$ cat src/rtl/dcache_ctrl.sv
`default_nettype none
// ============================================================================
// Module   : dcache_ctrl
// Brief    : Control FSM for a 2-way set-associative write-back data cache.
//            Optional hit/miss counters are enabled by DCACHE_PERF_CNT_EN.
// Revision : 1.0 - initial release
// ============================================================================
module dcache_ctrl #(
    parameter int s_index = 3
) (
    input  logic                clk,
    input  logic                rst_n,
    input  logic                mem_read,
    input  logic                mem_write,
    input  logic [31:0]         mem_address,
    output logic                mem_resp,
    output logic [s_index-1:0]  arr_index,
    input  logic [27-s_index-1:0] tag_out0,
    input  logic [27-s_index-1:0] tag_out1,
    input  logic                valid_out0,
    input  logic                valid_out1,
    input  logic                dirty_out0,
    input  logic                dirty_out1,
    input  logic                lru_out,
    output logic                tag_load0,
    output logic                tag_load1,
    output logic                valid_load0,
    output logic                valid_load1,
    output logic                dirty_load0,
    output logic                dirty_load1,
    output logic                dirty_in,
    output logic                lru_load,
    output logic                lru_in,
    output logic                data_load0,
    output logic                data_load1,
    output logic                data_src,
    output logic                out_way,
    output logic                pmem_read,
    output logic                pmem_write,
    output logic [31:0]         pmem_address,
    input  logic                pmem_resp
`ifdef DCACHE_PERF_CNT_EN
    ,
    output logic [31:0]         hit_count,
    output logic [31:0]         miss_count
`endif
);

    localparam int s_tag = 27 - s_index;

    typedef enum logic [1:0] {
        ST_IDLE      = 2'd0,
        ST_LOOKUP    = 2'd1,
        ST_WRITEBACK = 2'd2,
        ST_FILL      = 2'd3
    } state_t;

    state_t             r_state;
    logic               r_victim;
    logic [s_tag-1:0]   r_victim_tag;

    logic [s_tag-1:0]   w_tag;
    logic [s_index-1:0] w_index;
    logic               w_hit0;
    logic               w_hit1;
    logic               w_hit;
    logic               w_hit_way;
    logic               w_victim_dirty;
    logic               w_unused_offset;

    assign w_tag           = mem_address[31 -: s_tag];
    assign w_index         = mem_address[5 +: s_index];
    assign arr_index       = w_index;
    assign w_unused_offset = ^mem_address[4:0];

    assign w_hit0    = valid_out0 & (tag_out0 == w_tag);
    assign w_hit1    = valid_out1 & (tag_out1 == w_tag);
    assign w_hit     = w_hit0 | w_hit1;
    // Way 0 takes priority if both ways ever match.
    assign w_hit_way = ~w_hit0;

    assign w_victim_dirty = lru_out ? (valid_out1 & dirty_out1)
                                    : (valid_out0 & dirty_out0);

    always_ff @(posedge clk or negedge rst_n) begin
        if (!rst_n) begin
            r_state      <= ST_IDLE;
            r_victim     <= 1'b0;
            r_victim_tag <= '0;
        end else begin
            case (r_state)
                ST_IDLE: begin
                    if (mem_read | mem_write)
                        r_state <= ST_LOOKUP;
                end
                ST_LOOKUP: begin
                    if (w_hit) begin
                        r_state <= ST_IDLE;
                    end else begin
                        r_victim     <= lru_out;
                        r_victim_tag <= lru_out ? tag_out1 : tag_out0;
                        r_state      <= w_victim_dirty ? ST_WRITEBACK : ST_FILL;
                    end
                end
                ST_WRITEBACK: begin
                    if (pmem_resp)
                        r_state <= ST_FILL;
                end
                ST_FILL: begin
                    // Return to LOOKUP; the array bypass makes the retry hit.
                    if (pmem_resp)
                        r_state <= ST_LOOKUP;
                end
                default: r_state <= ST_IDLE;
            endcase
        end
    end

    always_comb begin
        mem_resp     = 1'b0;
        tag_load0    = 1'b0;
        tag_load1    = 1'b0;
        valid_load0  = 1'b0;
        valid_load1  = 1'b0;
        dirty_load0  = 1'b0;
        dirty_load1  = 1'b0;
        dirty_in     = 1'b0;
        lru_load     = 1'b0;
        lru_in       = 1'b0;
        data_load0   = 1'b0;
        data_load1   = 1'b0;
        data_src     = 1'b0;
        out_way      = 1'b0;
        pmem_read    = 1'b0;
        pmem_write   = 1'b0;
        pmem_address = 32'h0;
        case (r_state)
            ST_LOOKUP: begin
                if (w_hit) begin
                    mem_resp = 1'b1;
                    out_way  = w_hit_way;
                    lru_load = 1'b1;
                    lru_in   = ~w_hit_way;
                    if (mem_write) begin
                        data_load0  = ~w_hit_way;
                        data_load1  = w_hit_way;
                        dirty_load0 = ~w_hit_way;
                        dirty_load1 = w_hit_way;
                        dirty_in    = 1'b1;
                    end
                end
            end
            ST_WRITEBACK: begin
                pmem_write   = 1'b1;
                pmem_address = {r_victim_tag, w_index, 5'b0};
                out_way      = r_victim;
            end
            ST_FILL: begin
                pmem_read    = 1'b1;
                pmem_address = {w_tag, w_index, 5'b0};
                if (pmem_resp) begin
                    data_src    = 1'b1;
                    data_load0  = ~r_victim;
                    data_load1  = r_victim;
                    tag_load0   = ~r_victim;
                    tag_load1   = r_victim;
                    valid_load0 = ~r_victim;
                    valid_load1 = r_victim;
                    dirty_load0 = ~r_victim;
                    dirty_load1 = r_victim;
                end
            end
            default: ;
        endcase
    end

`ifdef DCACHE_PERF_CNT_EN
    logic [31:0] r_hit_count;
    logic [31:0] r_miss_count;
    logic        r_retry;

    always_ff @(posedge clk or negedge rst_n) begin
        if (!rst_n) begin
            r_hit_count  <= 32'h0;
            r_miss_count <= 32'h0;
            r_retry      <= 1'b0;
        end else begin
            if (r_state == ST_FILL && pmem_resp)
                r_retry <= 1'b1;
            else if (r_state == ST_LOOKUP)
                r_retry <= 1'b0;
            if (r_state == ST_LOOKUP) begin
                if (w_hit && !r_retry && r_hit_count != 32'hFFFF_FFFF)
                    r_hit_count <= r_hit_count + 32'd1;
                if (!w_hit && r_miss_count != 32'hFFFF_FFFF)
                    r_miss_count <= r_miss_count + 32'd1;
            end
        end
    end

    assign hit_count  = r_hit_count;
    assign miss_count = r_miss_count;
`endif

endmodule
`default_nettype wire

$ cat config.mk
export PLATFORM = ihp-sg13g2
export DESIGN_NAME = dcache_ctrl
export DESIGN_NICKNAME = d
export VERILOG_FILES = /design/src/rtl/dcache_ctrl.sv
export SDC_FILE = /design/constraint.sdc
export NUM_CORES = 1
export LEC_CHECK = 0
export BUFFER_PORTS_ARGS = -buffer_cell sg13g2_buf_4
export CAP_MARGIN = 25
export CORE_ASPECT_RATIO = 0.5
export CORE_MARGIN = 24
export CORE_UTILIZATION = 45
export DETAILED_ROUTE_END_ITERATION = 6
export PLACE_DENSITY = 0.86
export SETUP_SLACK_MARGIN = 0.3
export SYNTH_ARGS = -nofsm -noshare
export SYNTH_HDL_FRONTEND = slang
export SYNTH_SLANG_ARGS = --single-unit
$ cat constraint.sdc
create_clock -name clk -period 2.2 [get_ports clk]
set_input_delay 0.44 -clock clk [delete_from_list [all_inputs] [get_ports clk]]
set_output_delay 0.44 -clock clk [all_outputs]
set_load 0.03 [all_outputs]
==> results of run 1 <==
[sequential cells by signal, summed over array words and instances, names as in the netlist]
name and flops:
r_victim_tag 24, r_state 2, r_victim 1
[report_power, final]
part | switching (mW) | internal [mW]
Clock | 0.126 | 0.170
Combinational | 0.778 | 0.884
Sequential | 0.0858 | 1.00
[metal layers]
layer | GRT usage | share of wire
Metal2 | 0.217 | 0.56
Metal3 | 0.118 | 0.39
Metal4 | 0.00497 | 0.050
Metal5 | 0 | 0
[worst max path at each step]
stage / startpoint / endpoint / slack [ps] / cells past startpoint
after floorplan: mem_address[20] / dirty_load1 / 310 / 7
after global placement: mem_address[10] / data_load0 / 210 / 8
after detailed placement: mem_address[9] / r_victim_tag[11]$_DFFE_PN0P_ / 140 / 10
after CTS: mem_address[28] / dirty_load0 / 250 / 8
after global routing: mem_address[28] / data_load1 / 100 / 8
final: tag_out0[1] / dirty_load0 / 160 / 10
[per-stage QoR]
step	hold WS [ps]	utilization	instances	setup slack, ps	power (mW)
after CTS	320	0.691	425	248	3.01
after global placement	308	0.660	412	208	2.66
final	317	0.704	426	159	3.05
after global routing	329	0.704	426	101	3.19
after floorplan	299	-	288	307	2.17
after detailed placement	312	0.660	412	138	2.70
[synthesized netlist by cell type (all sizes together), types with 2 or more instances]
cell    instances
mux2           73
xnor2          41
and2           29
buf            27
dfrbpq         27
nand4          22
nand2          10
nor2           10
nand2b          8
nand3           7
o21ai           6
nor4            5
xor2            5
inv             4
nor2b           3
a21oi           2
[final cells by class]
class	count	area (um2)
clock inverter	1	5.44
fill	424	2890
tie	5	36.3
timing repair buffer	159	2330
sequential	27	1320
inverter	4	21.8
multi-input combinational	225	3050
clock buffer	5	118
[cell families (layout without fill, tap and decap cells)]
group	after synthesis	after routing
simple gates	98	98
mux	73	73
xor+xnor	46	46
buf+inv	31	169
flops	27	27
compound gates	8	8
other cells	1	5
[repair_timing]
action                                  in CTS  in global routing
endpoints found under the setup margin      15                 25
pin swaps                                   17                 13
setup buffers                                7                  1
hold buffers                                 0                  0
gates resized for setup                     12                 12
==> results by group, run 1 <==
Synth
  – Xor/xnor share of the synthesized area: 0.144
  – Unique masters post-synth: 26
  – Largest area contributor in the netlist: dfrbpq_1
  – Synth warn: 1
  – Commonest register cell after synthesis: dfrbpq_1
  – Cell area after synthesis: 4640 um2
  – Sequential share of the synthesized area: 0.285
  – Synth top area share: 0.285
  – Compound-Gate Fraction of Synth Area: 0.0156
  – Synthesized instance count: 284
  – Synth area leaders: dfrbpq_1, mux2_1, xnor2_1
  – Combinational family with the most area after synthesis: multiplexers
  – Post-synthesis simple-gate area fraction: 0.198
  – Avg Synthesized Cell Area: 16.4 um2
  – Multiplexer share of the synthesized area: 0.288
  – FF+latch count, synth: 27

Critical path
  – Worst setup EP type: primary output
  – Bufs and invs on worst path: 4
  – Worst reg-to-reg setup slack: 1000 ps
  – CP max-delay cell: xnor2_1
  – Critical Path Start Type: input port
  – Register-to-Register Path Depth: 6
  – Crit path largest cell delay: approximately 190 ps
  – Critical Path RT: between 1500 and 2000 ps
  – Critical path's top delay family: simple AND/OR/NAND/NOR gates
  – Crit-path cells: buf_16 > xnor2_1 > buf_1 > buf_1 > nand4_1 > nor2_1 > nand4_1 > nor2_1 > or2_1 > buf_4
  – Reg2reg end: r_victim_tag[11]$_DFFE_PN0P_
  – Arrival @ worst endpoint: between 1500 and 2000 ps
  – R2R Path Start: r_state[0]$_DFFE_PN0P_
  – Crit-path max FO: 2
  – Kind of critical path: input port to primary output

Cells and area
  – Post-Layout Inst Area: ~6900 um2
  – Ratio of cells with drive above 1 in the final layout: 0.371
  – ANT cells: 0
  – Commonest non-fill, non-tap cell in the layout: buf_4
  – Most frequent cells in the layout: buf_4, mux2_1, xnor2_1
  – Nets: just over 500
  – Layout area overhead: 48.1%

Floorplan
  – Die Area: between 20000 and 25000 um2
  – Die Wd: approximately 190 um
  – Floorplan Core Area: approximately 9800 um2
  – Cell Rows: 18
  – Tapcells inserted: 0
  – Initial Util: 0.476
  – Die Y: between 100 and 150 um
  – IO Count: 141

Placement
  – IO Port Bufs: 130
  – Final HPWL DP: ~12000 um
  – Placed cell area: ~6400 um2
  – Gpl congestion: 0.549

Detailed routing
  – Post-DRT Antenna Nets: 0
  – Final wirelength: between 10000 and 15000 um
  – DR WL/cell: roughly 34 um
  – Number of remaining DRC errors: 0
  – First-iteration detailed-routing DRC count: 147
  – DR vias/cell: 6.00
  – First-pass iteration count of the detailed router: 4
  – Metal4 wire len: ~730 um
  – DR vias: between 2000 and 3000
  – Metal2 wire length: ~8100 um
  – DR WL Metal3: between 5000 and 6000 um

Timing
  – Fmax: just under 0.5 GHz
  – Worst Tran Pin Value: ~260 ps
  – RSZ-0062 raised after global routing: true
  – Setup-failing EPs final: 0
  – Max Clock Skew: ~1.8 ps
  – Setup TNS: 0 ps
  – Final period util: 0.928
  – Hold violation total from the final report: 0
  – Slew margin rel.: 0.895
  – Max-fanout violation count: 0
  – Final max-slew violation count: 0
  – Final critical-path required period: approximately 2000 ps

Clock network
  – Root Driver: buf_8
  – Num CTS Buffers: 5
  – Clock Path Buffers: 2
  – Sink Count: 27
  – CTS clock-pin slew for the worst setup and hold paths: about 30 ps
  – CTS tree: built
  – Number of H-tree levels: 2
  – Skew-Pair Late Insertion Delay: 150 ps

Power and ir drop
  – Worst VDD drop: around 6.2 mV
  – Leak Pwr: roughly 250 nW
  – Power per Cell Area: around 440 nW/um2

Hold path
  – Hold Path Depth: 1
  – Min-delay src: r_victim_tag[5]$_DFFE_PN0P_
  – Hold Path Class: flop to flop
  – Hold EP: r_victim_tag[5]$_DFFE_PN0P_

Global route
  – Initial antenna violation count: 0
  – First-pass GRT wire length: 20800 um
  – Global Route Usage Sum: 0.0819
  – Total gr overflow: 0
  – Largest net degree at the start of global routing: 9
  – Vias in the first global route: 2711

Run status
  – Run status: complete, no violations

Job
  – Max-Cap Viols: 0
No activity file was read; power rests on OpenSTA's default activity.
==> inputs of run 2 (changes only) <==
BUFFER_PORTS_ARGS = -buffer_cell sg13g2_buf_2   (was -buffer_cell sg13g2_buf_4)
CORE_MARGIN = 35   (was 24)
CTS_BUF_LIST = sg13g2_buf_8   (was not set)
==> results by group, run 2 (synthesized netlist as in run 1, its figures left out) <==
Clock network
  – CTS tree: built (unchanged)
  – Clock Path Buffers: 2 (unchanged)
  – Num CTS Buffers: 5 (unchanged)
  – Skew-Pair Late Insertion Delay: 140 ps (was 150 ps)
  – CTS Hold Bufs: 0 (unchanged)
  – Sink Count: 27 (unchanged)
  – Root Driver: buf_8 (unchanged)
  – Number of H-tree levels: 2 (unchanged)
  – CTS clock-pin slew for the worst setup and hold paths: 30 ps (about the same)

Timing
  – Setup-failing EPs final: 0 (unchanged)
  – Slew margin rel.: 0.895 (about the same)
  – Final max-slew violation count: 0 (unchanged)
  – Setup TNS: 0 ps (unchanged)
  – RSZ-0062 raised after global routing: true (unchanged)
  – Fmax: 0.500 GHz (was 0.490 GHz)
  – Max Clock Skew: 0.996 ps (was 1.81 ps)
  – Hold violation total from the final report: 0 (unchanged)
  – Final critical-path required period: 2000 ps (was 2040 ps)
  – Max-fanout violation count: 0 (unchanged)
  – Final period util: 0.909 (was 0.928)
  – Worst Tran Pin Value: 263 ps (about the same)
  – Setup WS post-layout: 201 ps (was 159 ps)

Floorplan
  – Initial Util: 0.476 (unchanged)
  – Tapcells inserted: 0 (unchanged)
  – Floorplan Core Area: 9770 um2 (unchanged)
  – IO Count: 141 (unchanged)
  – Die Area: 30300 um2 (was 23000 um2)
  – Die Wd: 214 um (was 192 um)
  – Die Y: 142 um (was 120 um)
  – Cell Rows: 18 (unchanged)

Cells and area
  – Filler cell count: 483 (was 424)
  – Most frequent cells in the layout: buf_2, mux2_1, xnor2_1 (was buf_4, mux2_1, xnor2_1)
  – Nets: 525 (was 517)
  – Layout area overhead: 35.0% (was 48.1%)
  – Commonest non-fill, non-tap cell in the layout: buf_2 (was buf_4)
  – ANT cells: 0 (unchanged)
  – Final non-filler cell total: 434 (was 426)
  – Core Util, Final: 0.642 (was 0.704)
  – Biggest regs: r_victim_tag: 24 flops, r_state: 2 flops, r_victim: 1 flops (unchanged)
  – Top reg by flops: r_victim_tag (unchanged)
  – Ratio of cells with drive above 1 in the final layout: 0.359 (was 0.371)
  – Sequential Area: 1320 um2 (unchanged)
  – Post-Layout Inst Area: 6270 um2 (was 6880 um2)
  – Max reg flops: 24 (unchanged)
  – Multi-input gate area: 3030 um2 (was 3050 um2)

Critical path
  – Critical Path RT: 1760 ps (about the same)
  – CP most frequent cell: buf_2
  – Bufs and invs on worst path: 2 (was 4)
  – Crit-path max FO: 3 (was 2)
  – Critical Path Start Type: input port (unchanged)
  – Crit path largest cell delay: 170 ps (was 190 ps)
  – Worst reg-to-reg setup slack: 1100 ps (was 1000 ps)
  – CP max-delay cell: nor4_2 (was xnor2_1)
  – Crit-path cells: buf_2 > xnor2_1 > nand3_1 > nor4_2 > nand4_1 > nand2b_1 > o21ai_1 > buf_2 (was buf_16 > xnor2_1 > buf_1 > buf_1 > nand4_1 > nor2_1 > nand4_1 > nor2_1 > or2_1 > buf_4)
  – Worst setup EP type: primary output (unchanged)
  – Arrival @ worst endpoint: 1560 ps (was 1600 ps)
  – Kind of critical path: input port to primary output (unchanged)
  – Critical path's top delay family: simple AND/OR/NAND/NOR gates (unchanged)

Global route
  – Total gr overflow: 0 (unchanged)
  – First-pass GRT wire length: 20200 um (was 20800 um)
  – Initial antenna violation count: 0 (unchanged)
  – Global Route Usage Sum: 0.0615 (was 0.0819)
  – Largest net degree at the start of global routing: 9 (unchanged)
  – Vias in the first global route: 2584 (was 2711)

Job
  – Max-Cap Viols: 0 (unchanged)

Power and ir drop
  – Reg power frac: 0.373 (was 0.357)
  – Clk pwr share: 0.097 (about the same)
  – Sw frac: 0.333 (was 0.325)
  – Leak Pwr: 274 nW (was 254 nW)
  – Combinational fraction of design power: 0.529 (was 0.545)
  – Worst VDD drop: 5.79 mV (was 6.25 mV)
  – Power per Cell Area: 471 nW/um2 (was 443 nW/um2)
  – Cell Int Power: 1.97 mW (was 2.06 mW)
  – Switch Pwr: 0.982 mW (was 0.990 mW)

Placement
  – Final HPWL DP: 13100 um (was 12400 um)
  – IO Port Bufs: 130 (unchanged)
  – Gpl congestion: 0.553 (was 0.549)
  – Pre-CTS setup slack: 144 ps (was 138 ps)
  – Placed cell area: 5780 um2 (was 6440 um2)
  – Placed Cells: 412 (unchanged)

Detailed routing
  – DR vias: 2543 (was 2556)
  – Final wirelength: 15300 um (was 14400 um)
  – First-pass iteration count of the detailed router: 4 (unchanged)
  – DR vias/cell: 5.86 (was 6.00)
  – First-iteration detailed-routing DRC count: 145 (was 147)
  – Number of remaining DRC errors: 0 (unchanged)
  – DR WL/cell: 35.2 um (was 33.9 um)
  – Post-DRT Antenna Nets: 0 (unchanged)

Hold path
  – Hold Path Class: flop to flop (unchanged)

Run status
  – Run status: complete, no violations (unchanged)
-- run 2: cell count changes in the layout (fill, tap and decap cells not counted), moves of 2 or more --
cell    delta
buf_16     -2
buf_1      +7
buf_2    +117
buf_4    -119
buf_8      +5
-- run 2: final timing paths --
path / startpoint / end / cells after the start
max: mem_address[20] / data_load1 / 8
min: r_victim_tag[18]$_DFFE_PN0P_ / r_victim_tag[18]$_DFFE_PN0P_ / 1
max reg2reg: r_state[1]$_DFFE_PN0P_ / r_victim_tag[8]$_DFFE_PN0P_ / 6
min reg2reg: r_victim_tag[18]$_DFFE_PN0P_ / r_victim_tag[18]$_DFFE_PN0P_ / 1
max in group asynchronous: rst_n / r_victim_tag[12]$_DFFE_PN0P_ / 3
min in group asynchronous: rst_n / r_victim$_DFFE_PN0P_ / 1
-- run 2: cell type report --
cell class	instances	share of cell area
multi-input cells	225	0.483
clock buffers	5	0.0188
clock inverters	1	0.000868
repair buffers	167	0.277
inverters	4	0.00347
tie cells	5	0.00579
flip-flops and latches	27	0.211
-- run 2: power groups by stage --
| stage | clock (mW) | combinational [mW] | sequential (mW) |
|---|---|---|---|
| after CTS | 0.292 | 1.53 | 1.10 |
| after floorplan | 0 | 1.11 | 1.06 |
| final | 0.288 | 1.56 | 1.10 |
| after detailed placement | 0 | 1.51 | 1.11 |
| after global routing | 0.310 | 1.65 | 1.12 |
| after global placement | 0 | 1.49 | 1.10 |
-- run 2: through the flow --
step | hold WS, ps | power, mW
4_1_cts | 319 | 2.93
6_report | 317 | 2.95
2_1_floorplan | 299 | 2.17
3_5_place_dp | 311 | 2.62
5_1_grt | 326 | 3.08
3_3_place_gp | 309 | 2.59
-- run 2: per-layer routing --
layer,vias up,track usage,wire length (um)
Metal1,1301,-,-
Metal2,1145,0.165,8800
Metal3,95,0.0890,5700
Metal4,2,0.00116,696
Metal5,-,0,72
-- run 2: what timing repair did --
| action | 4_1_cts | 5_1_grt |
|---|---|---|
| gates resized for setup | 10 | 10 |
| pin swaps | 16 | 14 |
| setup endpoints to repair | 9 | 31 |
| setup buffers | 9 | 7 |
==> inputs of run 3 (changes only) <==
==> constraint.sdc (replaced) <==
create_clock -name clk -period 2.2 [get_ports clk]
set_input_delay 0.11 -clock clk [delete_from_list [all_inputs] [get_ports clk]]
set_output_delay 0.11 -clock clk [all_outputs]
set_load 0.03 [all_outputs]
==> results by group, run 3 (synthesized netlist as in run 1, its figures left out) <==
Run status
  – Run status: complete, no violations (unchanged)

Hold path
  – Hold Path Class: input port to flop (was flop to flop)
  – Hold Path Depth: 4 (was 1)

Detailed routing
  – Post-DRT Antenna Nets: 0 (unchanged)
  – DR vias: 2426 (was 2543)
  – Number of remaining DRC errors: 0 (unchanged)
  – First-pass iteration count of the detailed router: 4 (unchanged)
  – First-iteration detailed-routing DRC count: 116 (was 145)
  – DR vias/cell: 5.82 (was 5.86)
  – DR WL/cell: 34.9 um (was 35.2 um)
  – Final wirelength: 14500 um (was 15300 um)

Floorplan
  – Die Wd: 214 um (unchanged)
  – IO Count: 141 (unchanged)
  – Die Area: 30300 um2 (unchanged)
  – Floorplan Core Area: 9770 um2 (unchanged)
  – Cell Rows: 18 (unchanged)
  – Tapcells inserted: 0 (unchanged)
  – Die Y: 142 um (unchanged)
  – Initial Util: 0.476 (unchanged)

Clock network
  – Root Driver: buf_8 (unchanged)
  – Sink Count: 27 (unchanged)
  – CTS Hold Bufs: 0 (unchanged)
  – Clock Path Buffers: 2 (unchanged)
  – Number of H-tree levels: 2 (unchanged)
  – Post_cts resized: 0 (was 10)
  – Num CTS Buffers: 5 (unchanged)
  – Setup bufs post-CTS: 0 (was 9)
  – CTS clock-pin slew for the worst setup and hold paths: 30 ps (about the same)
  – Skew-Pair Late Insertion Delay: 140 ps (about the same)
  – CTS tree: built (unchanged)

Critical path
  – Critical path's top delay family: simple AND/OR/NAND/NOR gates (unchanged)
  – Critical Path RT: 2230 ps (was 1760 ps)
  – Critical Path Start Type: input port (unchanged)
  – Bufs and invs on worst path: 3 (was 2)
  – Crit-path max FO: 8 (was 3)
  – Kind of critical path: input port to flop (was input port to primary output)
  – Arrival @ worst endpoint: 1770 ps (was 1560 ps)
  – Cell count along the critical path: 9 (was 8)
  – Register-to-Register Path Depth: 5 (was 6)
  – Crit path largest cell delay: 260 ps (was 170 ps)
  – CP max-delay cell: nand4_1 (was nor4_2)
  – Crit-path cells: buf_2 > xnor2_1 > nand4_1 > nor4_2 > nand4_1 > nand3_1 > buf_1 > buf_2 > mux2_1 (was buf_2 > xnor2_1 > nand3_1 > nor4_2 > nand4_1 > nand2b_1 > o21ai_1 > buf_2)
  – Worst setup EP type: flop (was primary output)

Global route
  – First-pass GRT wire length: 19800 um (was 20200 um)
  – Vias in the first global route: 2463 (was 2584)
  – Initial antenna violation count: 0 (unchanged)
  – Largest net degree at the start of global routing: 9 (unchanged)
  – Total gr overflow: 0 (unchanged)
  – Global Route Usage Sum: 0.0605 (was 0.0615)

Timing
  – Final critical-path required period: 1740 ps (was 2000 ps)
  – Setup WS post-layout: 460 ps (was 201 ps)
  – Final max-slew violation count: 0 (unchanged)
  – Hold WS: 200 ps (was 317 ps)
  – Setup-failing EPs final: 0 (unchanged)
  – Max-fanout violation count: 0 (unchanged)
  – RSZ-0062 raised after global routing: false (was true)
  – Final period util: 0.791 (was 0.909)
  – Hold violation total from the final report: 0 (unchanged)
  – Slew margin rel.: 0.898 (was 0.895)
  – Setup TNS: 0 ps (unchanged)
  – Max Clock Skew: 1.94 ps (was 0.996 ps)
  – Worst Tran Pin Value: 256 ps (was 263 ps)
  – Fmax: 0.575 GHz (was 0.500 GHz)

Cells and area
  – Ratio of cells with drive above 1 in the final layout: 0.345 (was 0.359)
  – Post-Layout Inst Area: 5830 um2 (was 6270 um2)
  – ANT cells: 0 (unchanged)
  – Layout area overhead: 25.5% (was 35.0%)
  – Max reg flops: 24 (unchanged)
  – Nets: 508 (was 525)
  – Top reg by flops: r_victim_tag (unchanged)
  – Commonest non-fill, non-tap cell in the layout: buf_2 (unchanged)
  – Most frequent cells in the layout: buf_2, mux2_1, xnor2_1 (unchanged)
  – Biggest regs: r_victim_tag: 24 flops, r_state: 2 flops, r_victim: 1 flops (unchanged)

Placement
  – IO Port Bufs: 130 (unchanged)
  – Gpl congestion: 0.540 (was 0.553)
  – Pre-CTS setup slack: 339 ps (was 144 ps)
  – Final HPWL DP: 13000 um (was 13100 um)
  – Placed cell area: 5700 um2 (was 5780 um2)

Power and ir drop
  – Worst VDD drop: 6.12 mV (was 5.79 mV)
  – Power per Cell Area: 480 nW/um2 (was 471 nW/um2)
  – Leak Pwr: 288 nW (was 274 nW)

Job
  – Max-Cap Viols: 0 (unchanged)
-- run 3: changes by cell type in the layout (fill, tap and decap cells not counted), sizes merged --
cell / delta
buf: -17
-- run 3: layout make-up --
type                            instances  area (um2)
Sequential cell                        27        1320
Inverter                                4        21.8
Clock buffer                            5         118
Multi-Input combinational cell        225        3000
Tie cell                                5        36.3
Fill cell                             522        3940
Timing Repair Buffer                  150        1330
Clock inverter                          1        5.44
-- run 3: worst paths after layout --
path	to	start	slack (ps)
setup / recovery	r_victim_tag[15]$_DFFE_PN0P_	mem_address[9]	460
hold / removal	r_state[1]$_DFFE_PN0P_	pmem_resp	200
setup reg to reg	r_victim_tag[15]$_DFFE_PN0P_	r_state[0]$_DFFE_PN0P_	960
hold reg to reg	r_victim_tag[16]$_DFFE_PN0P_	r_victim_tag[16]$_DFFE_PN0P_	320
max in group asynchronous	r_victim_tag[14]$_DFFE_PN0P_	rst_n	1470
min in group asynchronous	r_state[0]$_DFFE_PN0P_	rst_n	210
-- run 3: power by group --
| group | total [mW] | internal (mW) | switching (mW) |
|---|---|---|---|
| clock | 0.285 | 0.169 | 0.116 |
| combinational | 1.41 | 0.684 | 0.725 |
| sequential | 1.10 | 1.00 | 0.0977 |
| total | 2.80 | 1.86 | 0.938 |
-- run 3: worst reg2reg max path, stage by stage (launching register included) --
cell and delay (ps):
dfrbpq_1 240, nor2b_1 160, nand3_1 240, buf_1 170
buf_2 160, mux2_1 160
-- run 3: per-stage QoR --
| step | util | power [mW] | std cells |
|---|---|---|---|
| 2_1_floorplan | - | 2.17 | 288 |
| 3_3_place_gp | 0.584 | 2.51 | 411 |
| 3_5_place_dp | 0.584 | 2.53 | 411 |
| 4_1_cts | 0.597 | 2.82 | 417 |
| 5_1_grt | 0.597 | 2.92 | 417 |
| 6_report | 0.597 | 2.80 | 417 |
-- run 3: routing by layer --
| metal | up-vias | GRT usage | routed length (um) |
|---|---|---|---|
| Metal1 | 1261 | - | - |
| Metal2 | 1089 | 0.168 | 8690 |
| Metal3 | 71 | 0.0842 | 5420 |
| Metal4 | 5 | 0 | 354 |
| Metal5 | - | 0 | 70 |
